[src/rtl/alu_ctrl_pkg.sv]
// Shared encodings for the bit-serial ALU sequencer: opcodes, FSM states, slice select.
// Latency: n/a (constants and pure functions only).
// Backpressure: n/a.
package alu_ctrl_pkg;

   // Operation encoding as seen on the op input and, for logic ops, on the slice select
   localparam logic [2:0] OP_ADD  = 3'd0;
   localparam logic [2:0] OP_SUB  = 3'd1;
   localparam logic [2:0] OP_SLT  = 3'd2;
   localparam logic [2:0] OP_XOR  = 3'd3;
   localparam logic [2:0] OP_AND  = 3'd4;
   localparam logic [2:0] OP_NAND = 3'd5;
   localparam logic [2:0] OP_NOR  = 3'd6;
   localparam logic [2:0] OP_OR   = 3'd7;

   // Sequencer states
   localparam logic [1:0] ST_IDLE = 2'd0;
   localparam logic [1:0] ST_RUN  = 2'd1;
   localparam logic [1:0] ST_DONE = 2'd2;

   // All arithmetic ops drive the slice as an adder
   localparam logic [2:0] SEL_ARITH = 3'b000;

   function automatic logic is_arith(input logic [2:0] op);
      return (op == OP_ADD) || (op == OP_SUB) || (op == OP_SLT);
   endfunction

   // Subtraction is a + ~b + 1: invert b and seed the carry with 1
   function automatic logic is_sub(input logic [2:0] op);
      return (op == OP_SUB) || (op == OP_SLT);
   endfunction

endpackage

[src/rtl/alu_bit_counter.sv]
// Bit index counter for the serial ALU: clear, increment, terminal flag at WIDTH-1.
// Latency: index updates one cycle after clear/increment; terminal flag is combinational.
// Backpressure: none; incrementing at the terminal count returns to 0 instead of wrapping past.
module alu_bit_counter #(
   parameter int WIDTH = 32
) (
   input  logic                     clk,
   input  logic                     reset,
   input  logic                     i_clr,
   input  logic                     i_inc,
   output logic [$clog2(WIDTH)-1:0] o_idx,
   output logic                     o_tc
);
   localparam int IW = $clog2(WIDTH);

   logic [IW-1:0] r_idx;

   assign o_tc  = (r_idx == IW'(WIDTH - 1));
   assign o_idx = r_idx;

   // Count bit positions; never run beyond WIDTH-1
   always_ff @(posedge clk or posedge reset) begin
      if (reset) begin
         r_idx <= '0;
      end else if (i_clr || (i_inc && o_tc)) begin
         r_idx <= '0;
      end else if (i_inc) begin
         r_idx <= r_idx + 1'b1;
      end
   end

endmodule

[src/rtl/alu_serial_ctrl.sv]
// Sequencer feeding a 1-bit ALU slice LSB first; optional abort input under ALU_SERIAL_ABORT_EN.
// Latency: start accepted at edge 0, RUN cycles 1..WIDTH, done pulses in cycle WIDTH+1.
// Backpressure: start is taken only in IDLE; start while busy is dropped, never queued.
module alu_serial_ctrl
   import alu_ctrl_pkg::*;
#(
   parameter int WIDTH = 32
) (
   input  logic             clk,
   input  logic             reset,
`ifdef ALU_SERIAL_ABORT_EN
   input  logic             abort,
`endif
   input  logic             start,
   input  logic [2:0]       op,
   input  logic [WIDTH-1:0] a_in,
   input  logic [WIDTH-1:0] b_in,
   output logic             s0,
   output logic             s1,
   output logic             s2,
   output logic             a_bit,
   output logic             b_bit,
   output logic             c_bit,
   output logic             z0,
   input  logic             out_bit,
   input  logic             carry_bit,
   input  logic             z1,
   output logic             busy,
   output logic             done,
   output logic [WIDTH-1:0] result,
   output logic             carry_out,
   output logic             zero,
   output logic             overflow
);
   localparam int IW = $clog2(WIDTH);

   logic [1:0]       r_state;
   logic [WIDTH-1:0] r_a;
   logic [WIDTH-1:0] r_b;
   logic [2:0]       r_op;
   logic             r_carry;
   logic             r_z;
   logic [WIDTH-2:0] r_acc;
   logic [WIDTH-1:0] r_result;
   logic             r_carry_out;
   logic             r_zero;
   logic             r_ovf;

   logic [IW-1:0]    w_idx;
   logic             w_tc;
   logic             w_run;
   logic             w_arith;
   logic             w_abort;
   logic             w_cout;
   logic             w_ovf;
   logic             w_slt;
   logic             w_zero;
   logic [WIDTH-1:0] w_final;
   logic [2:0]       w_sel;

`ifdef ALU_SERIAL_ABORT_EN
   assign w_abort = abort & w_run;
`else
   assign w_abort = 1'b0;
`endif

   assign w_run   = (r_state == ST_RUN);
   assign w_arith = is_arith(r_op);

   alu_bit_counter #(.WIDTH(WIDTH)) u_cnt (
      .clk   (clk),
      .reset (reset),
      .i_clr ((r_state == ST_IDLE && start) || w_abort),
      .i_inc (w_run && !w_abort),
      .o_idx (w_idx),
      .o_tc  (w_tc)
   );

   // Slice drive: only active in RUN so the slice sees zeros while idle
   assign w_sel = w_arith ? SEL_ARITH : r_op;
   assign {s2, s1, s0} = w_run ? w_sel : 3'b000;
   assign a_bit = w_run & r_a[w_idx];
   assign b_bit = w_run & (r_b[w_idx] ^ is_sub(r_op));
   assign c_bit = w_run & r_carry;
   assign z0    = w_run & r_z;

   // Final flags formed from the MSB slice cycle; r_carry is the carry into the MSB there
   assign w_cout  = w_arith & carry_bit;
   assign w_ovf   = w_arith & (r_carry ^ carry_bit);
   assign w_slt   = out_bit ^ w_ovf;
   assign w_final = (r_op == OP_SLT) ? {{(WIDTH-1){1'b0}}, w_slt} : {out_bit, r_acc};
   assign w_zero  = (r_op == OP_SLT) ? ~w_slt : ~z1;

   // Sequencer: latch operands, step through bits, commit result at the MSB edge
   always_ff @(posedge clk or posedge reset) begin
      if (reset) begin
         r_state     <= ST_IDLE;
         r_a         <= '0;
         r_b         <= '0;
         r_op        <= OP_ADD;
         r_carry     <= 1'b0;
         r_z         <= 1'b0;
         r_acc       <= '0;
         r_result    <= '0;
         r_carry_out <= 1'b0;
         r_zero      <= 1'b0;
         r_ovf       <= 1'b0;
      end else begin
         case (r_state)
            ST_IDLE: begin
               if (start) begin
                  r_a     <= a_in;
                  r_b     <= b_in;
                  r_op    <= op;
                  r_carry <= is_sub(op);
                  r_z     <= 1'b0;
                  r_state <= ST_RUN;
               end
            end
            ST_RUN: begin
               if (w_abort) begin
                  r_state <= ST_IDLE;
               end else begin
                  if (!w_tc) r_acc[w_idx] <= out_bit;
                  if (w_arith) r_carry <= carry_bit;
                  r_z <= z1;
                  if (w_tc) begin
                     r_state     <= ST_DONE;
                     r_result    <= w_final;
                     r_carry_out <= w_cout;
                     r_zero      <= w_zero;
                     r_ovf       <= w_ovf;
                  end
               end
            end
            ST_DONE: r_state <= ST_IDLE;
            default: r_state <= ST_IDLE;
         endcase
      end
   end

   assign done      = (r_state == ST_DONE);
   assign busy      = w_run | done;
   assign result    = r_result;
   assign carry_out = r_carry_out;
   assign zero      = r_zero;
   assign overflow  = r_ovf;

endmodule

[config.mk]
export PLATFORM = ihp-sg13g2
export DESIGN_NAME = alu_serial_ctrl
export DESIGN_NICKNAME = d
export VERILOG_FILES = /design/src/rtl/alu_ctrl_pkg.sv /design/src/rtl/alu_bit_counter.sv /design/src/rtl/alu_serial_ctrl.sv
export SDC_FILE = /design/constraint.sdc
export NUM_CORES = 1
export LEC_CHECK = 0
export ABC_AREA = 1
export ABC_CLOCK_PERIOD_IN_PS = 3700
export BUFFER_PORTS_ARGS = -buffer_cell sg13g2_buf_4
export CAP_MARGIN = 10
export CORE_ASPECT_RATIO = 0.6
export CORE_MARGIN = 18
export CORE_UTILIZATION = 56
export DETAILED_ROUTE_END_ITERATION = 8
export HOLD_SLACK_MARGIN = 0.02
export MAX_ROUTING_LAYER = Metal4
export PLACE_DENSITY = 0.79
export SLEW_MARGIN = 0
export SYNTH_ARGS = -nofsm -noshare
export SYNTH_HDL_FRONTEND = slang
export SYNTH_SLANG_ARGS = --single-unit
[constraint.sdc]
create_clock -name clk -period 3.7 [get_ports clk]
set_input_delay 0.555 -clock clk [delete_from_list [all_inputs] [get_ports clk]]
set_output_delay 0.555 -clock clk [all_outputs]
set_load 0.1 [all_outputs]
==> impl_results.rst <==
.. list-table::
   :header-rows: 1

   * - Metric
     - Value
   * - Status
     - finished, violations left
   * - Failing checks
     - max-fanout violations
   * - CP required
     - between 3 and 4 ns
   * - Average detailed-routed wire length per instance
     - a little under 30 um
   * - Post-DP HPWL
     - approximately 18,000 um
   * - Antenna violations before repair
     - 0
   * - Number of design rule violations left after detail routing
     - 0
   * - Overall global routing resource usage
     - between 10 and 15%
   * - Max-fanout violation count
     - 1
   * - Yosys warns
     - 1
   * - Later-pin clock latency in the skew report
     - around 0.37 ns
   * - Power per unit of standard cell area
     - a little under 500 nW/um^2
   * - Post-CTS sizing
     - 0
   * - Fin Hold WS
     - between 0.2 and 0.3 ns
   * - Leading cell type in the layout, fill and taps excluded
     - dfrbpq_1
   * - Internal Dissipation
     - 0.00511 W
   * - Metal4 layer wire length in the routed design
     - 406 um
   * - Total wirelength of the detailed-routed design
     - 24,200 um
   * - Combinational fraction of design power
     - 30.2%
   * - Root buffer selected by CTS
     - buf_8
   * - Critical setup path kind
     - register to output port
   * - Minimum clock period after layout
     - about 2.4 ns
   * - Clock transition time at the flip-flop clock pins of the worst setup and hold paths
     - around 0.02 ns
   * - Clock Sinks
     - 142
   * - Netlist cell types
     - 30
   * - First-pass GRT wire length
     - 38,400 um
   * - Cell area after synthesis
     - 11,800 um^2
   * - Synthesized Nets
     - around 700
   * - Max FO, Critical Path
     - 8
   * - Initial core utilization
     - slightly below 60%
   * - Number of buffers added by the clock tree synthesis step
     - roughly 50
   * - Leading cell types in the layout, fill and taps excluded
     - 142 x dfrbpq_1, 116 x buf_4, 67 x nand2_1
   * - Achievable frequency
     - ~410 MHz
   * - Final nets
     - 901
   * - Setup WS pre-CTS
     - between 1.5 and 2 ns
   * - Utilization after layout
     - approximately 74%
   * - Actual transition at the worst max-transition pin
     - 0.596 ns
   * - Number of port buffers
     - about 120
   * - Fill cell total of the finished layout
     - 840
   * - RSZ-0062 raised after global routing
     - no
   * - CP most frequent cell
     - nand2_1
   * - Mux cell area share after synthesis
     - under 10%
   * - Worst clock skew
     - ~0.013 ns
   * - Average instance area after synthesis
     - approximately 19 um^2
   * - Clk pwr share
     - 25.1%
   * - Layout overhead on the synthesized area
     - 27.7%
   * - Vias in the first global route
     - approximately 5,600
   * - Via count
     - between 5,000 and 6,000
   * - Cell with the biggest individual delay on the critical path
     - dfrbpq_1
   * - Switching power total
     - roughly 0.0023 W
   * - Kind of start point of the critical path
     - register
   * - Yosys reg bits
     - between 100 and 150
   * - TritonCTS clock tree
     - built
   * - Number of post-CTS setup repair buffers
     - 0
   * - Routability congestion estimate
     - 0.659
   * - Total I/O pin count
     - about 120
   * - Number of detailed-routing iterations run before antenna repair
     - 5
   * - Slew headroom
     - between 70% and 80%
   * - Die Height
     - 149 um
   * - Tap cell count
     - 0
   * - Final count of negative-setup-slack endpoints
     - 0
   * - Final critical-path share of the clock period
     - 65.4%
   * - Largest stage delay on the critical path
     - 0.24 ns
   * - Sequential area share after synthesis
     - between 50% and 60%
   * - Worst hold path type
     - register to register
   * - Via-to-Cell Ratio
     - 5.99
   * - Sum of negative setup slack
     - 0 ns
   * - H-tree depth reported by CTS
     - 5
   * - Overall die area
     - roughly 33,000 um^2
   * - Maxcap violations
     - 0
   * - Main combinational cell family by area after synthesis
     - simple AND/OR/NAND/NOR gates
   * - Number of placement rows
     - 29
   * - CP cell instances
     - inv_1, nand2_1, buf_1, nor2b_1, nor2_1, nand2_1, nand2_1, nand2_1, nor2_1, nand2_1, nand2_1, nor2b_1, buf_4
   * - Gr ovfl total
     - 0
   * - Sequential cell fraction of total power
     - between 40% and 50%
   * - Xor-xnor portion of the synthesized cell area
     - less than 1%
   * - Simple-gate portion of the synthesized area
     - around 16%
   * - Routed Metal2 length
     - around 12,000 um
   * - Crit path arrival time
     - 1.86 ns
   * - Net switching share of the total power
     - a little under a third
   * - Number of hold violations in the final report
     - 0
   * - Antenna Cells
     - 0
   * - Fraction of layout instances using a drive strength above 1
     - ~23%
   * - Max VDD drop
     - roughly 0.007 V
   * - Count of nets left with antenna violations after detail routing
     - 0
   * - Initial detailed-routing violation count
     - 301
   * - Standby leakage power
     - roughly 480 nW
   * - Number of buffers added to fix hold violations after cts
     - 0
   * - Kind of capture point of the worst setup path
     - output port
   * - Largest net degree at the start of global routing
     - 17
   * - Placeable core region
     - around 21,000 um^2
   * - Max clock buf depth
     - 3
   * - Synthesized netlist cell count
     - ~630
   * - Final Max Tran Viols
     - 0
   * - Chip width
     - between 200 and 250 um
   * - Post-layout worst setup margin
     - 1.28 ns
   * - Metal3 Routed Length
     - 11,700 um
   * - Share of the synthesized area in compound gates (AO/OA/AOI/OAI)
     - between 8 and 9%
layer usage:
metal   global-route usage [%]  up-vias  share of wire (%)
Metal5                       -        -                  0
Metal4                       0        0                1.7
Metal3                    17.3       88                 48
Metal2                    23.5     2316                 50
Metal1                       -     2628                  -
worst max-delay path, delay by kind of cell (launching register included):
kind	cells	cell delay [ns]
buffers and inverters	3	0.49
flip-flops	1	0.24
AND/OR/NAND/NOR	10	0.77
power groups by stage:
| stage | logic (W) | clock network, W | registers (W) |
|---|---|---|---|
| after global routing | 0.00240 | 0.00194 | 0.00336 |
| after CTS | 0.00224 | 0.00186 | 0.00331 |
| after global placement | 0.00216 | 0 | 0.00331 |
| final | 0.00223 | 0.00185 | 0.00331 |
| after floorplan | 0.00125 | 0 | 0.00371 |
| after detailed placement | 0.00222 | 0 | 0.00332 |
kinds of logic (layout without fill, tap and decap cells):
logic type	Yosys count	in the layout
AO/OA/AOI/OAI	111	111
XOR/XNOR	1	1
buffers and inverters	86	297
flip-flops	142	142
multiplexers	64	64
AND/OR/NAND/NOR	225	225
cells in the mapped netlist (all sizes together):
cell type	n	share of area, %
a21o	4	0.43
a22oi	20	1.8
mux2	64	9.8
nor3	15	1.3
buf	30	3.6
nand4	2	0.18
nand2	77	5.0
nor2	62	4.0
or2	1	0.077
o21ai	58	4.4
dfrbpq	142	59
xor2	1	0.12
nor2b	30	2.3
and3	1	0.11
and2	1	0.077
inv	56	3.0
nand2b	2	0.15
nand3	34	2.6
a21oi	29	2.3
state kept, by name, summed over array words and instances, names as in the netlist:
register	flops
zero	1
result	32
r_acc	31
overflow	1
r_z	1
carry_out	1
u_cnt.o_idx	5
r_op	3
r_b	32
r_carry	1
r_state	2
r_a	32
path summary, 6_finish.rpt:
path | from | to | slack, ns | cells past startpoint
max | u_cnt.o_idx[1] | b_bit | 1.28 | 13
min | r_acc[13] | result[13] | 0.29 | 2
max reg2reg | u_cnt.o_idx[1] | result[28] | 1.61 | 10
min reg2reg | r_acc[13] | result[13] | 0.29 | 2
max in group asynchronous | reset | r_a[4] | 2.23 | 6
min in group asynchronous | reset | u_cnt.o_idx[3] | 0.69 | 3
per-stage QoR:
step           instances  power (W)  cell area (um^2)
2_1_floorplan        629    0.00496             11800
3_3_place_gp         777    0.00547             13600
3_5_place_dp         777    0.00554             13600
4_1_cts              840    0.00741             15100
5_1_grt              840    0.00770             15100
6_report             840    0.00740             15100
area by class of cell:
cell class	count	area [um^2]	share of cell area (%)
multi-input combinational	401	4110	27.2
timing repair buffer	178	2130	14.1
clock inverter	14	76.2	0.504
inverter	56	350	2.31
sequential	142	6960	46.0
clock buffer	49	1500	9.94
(Power assumes the default switching activity.)
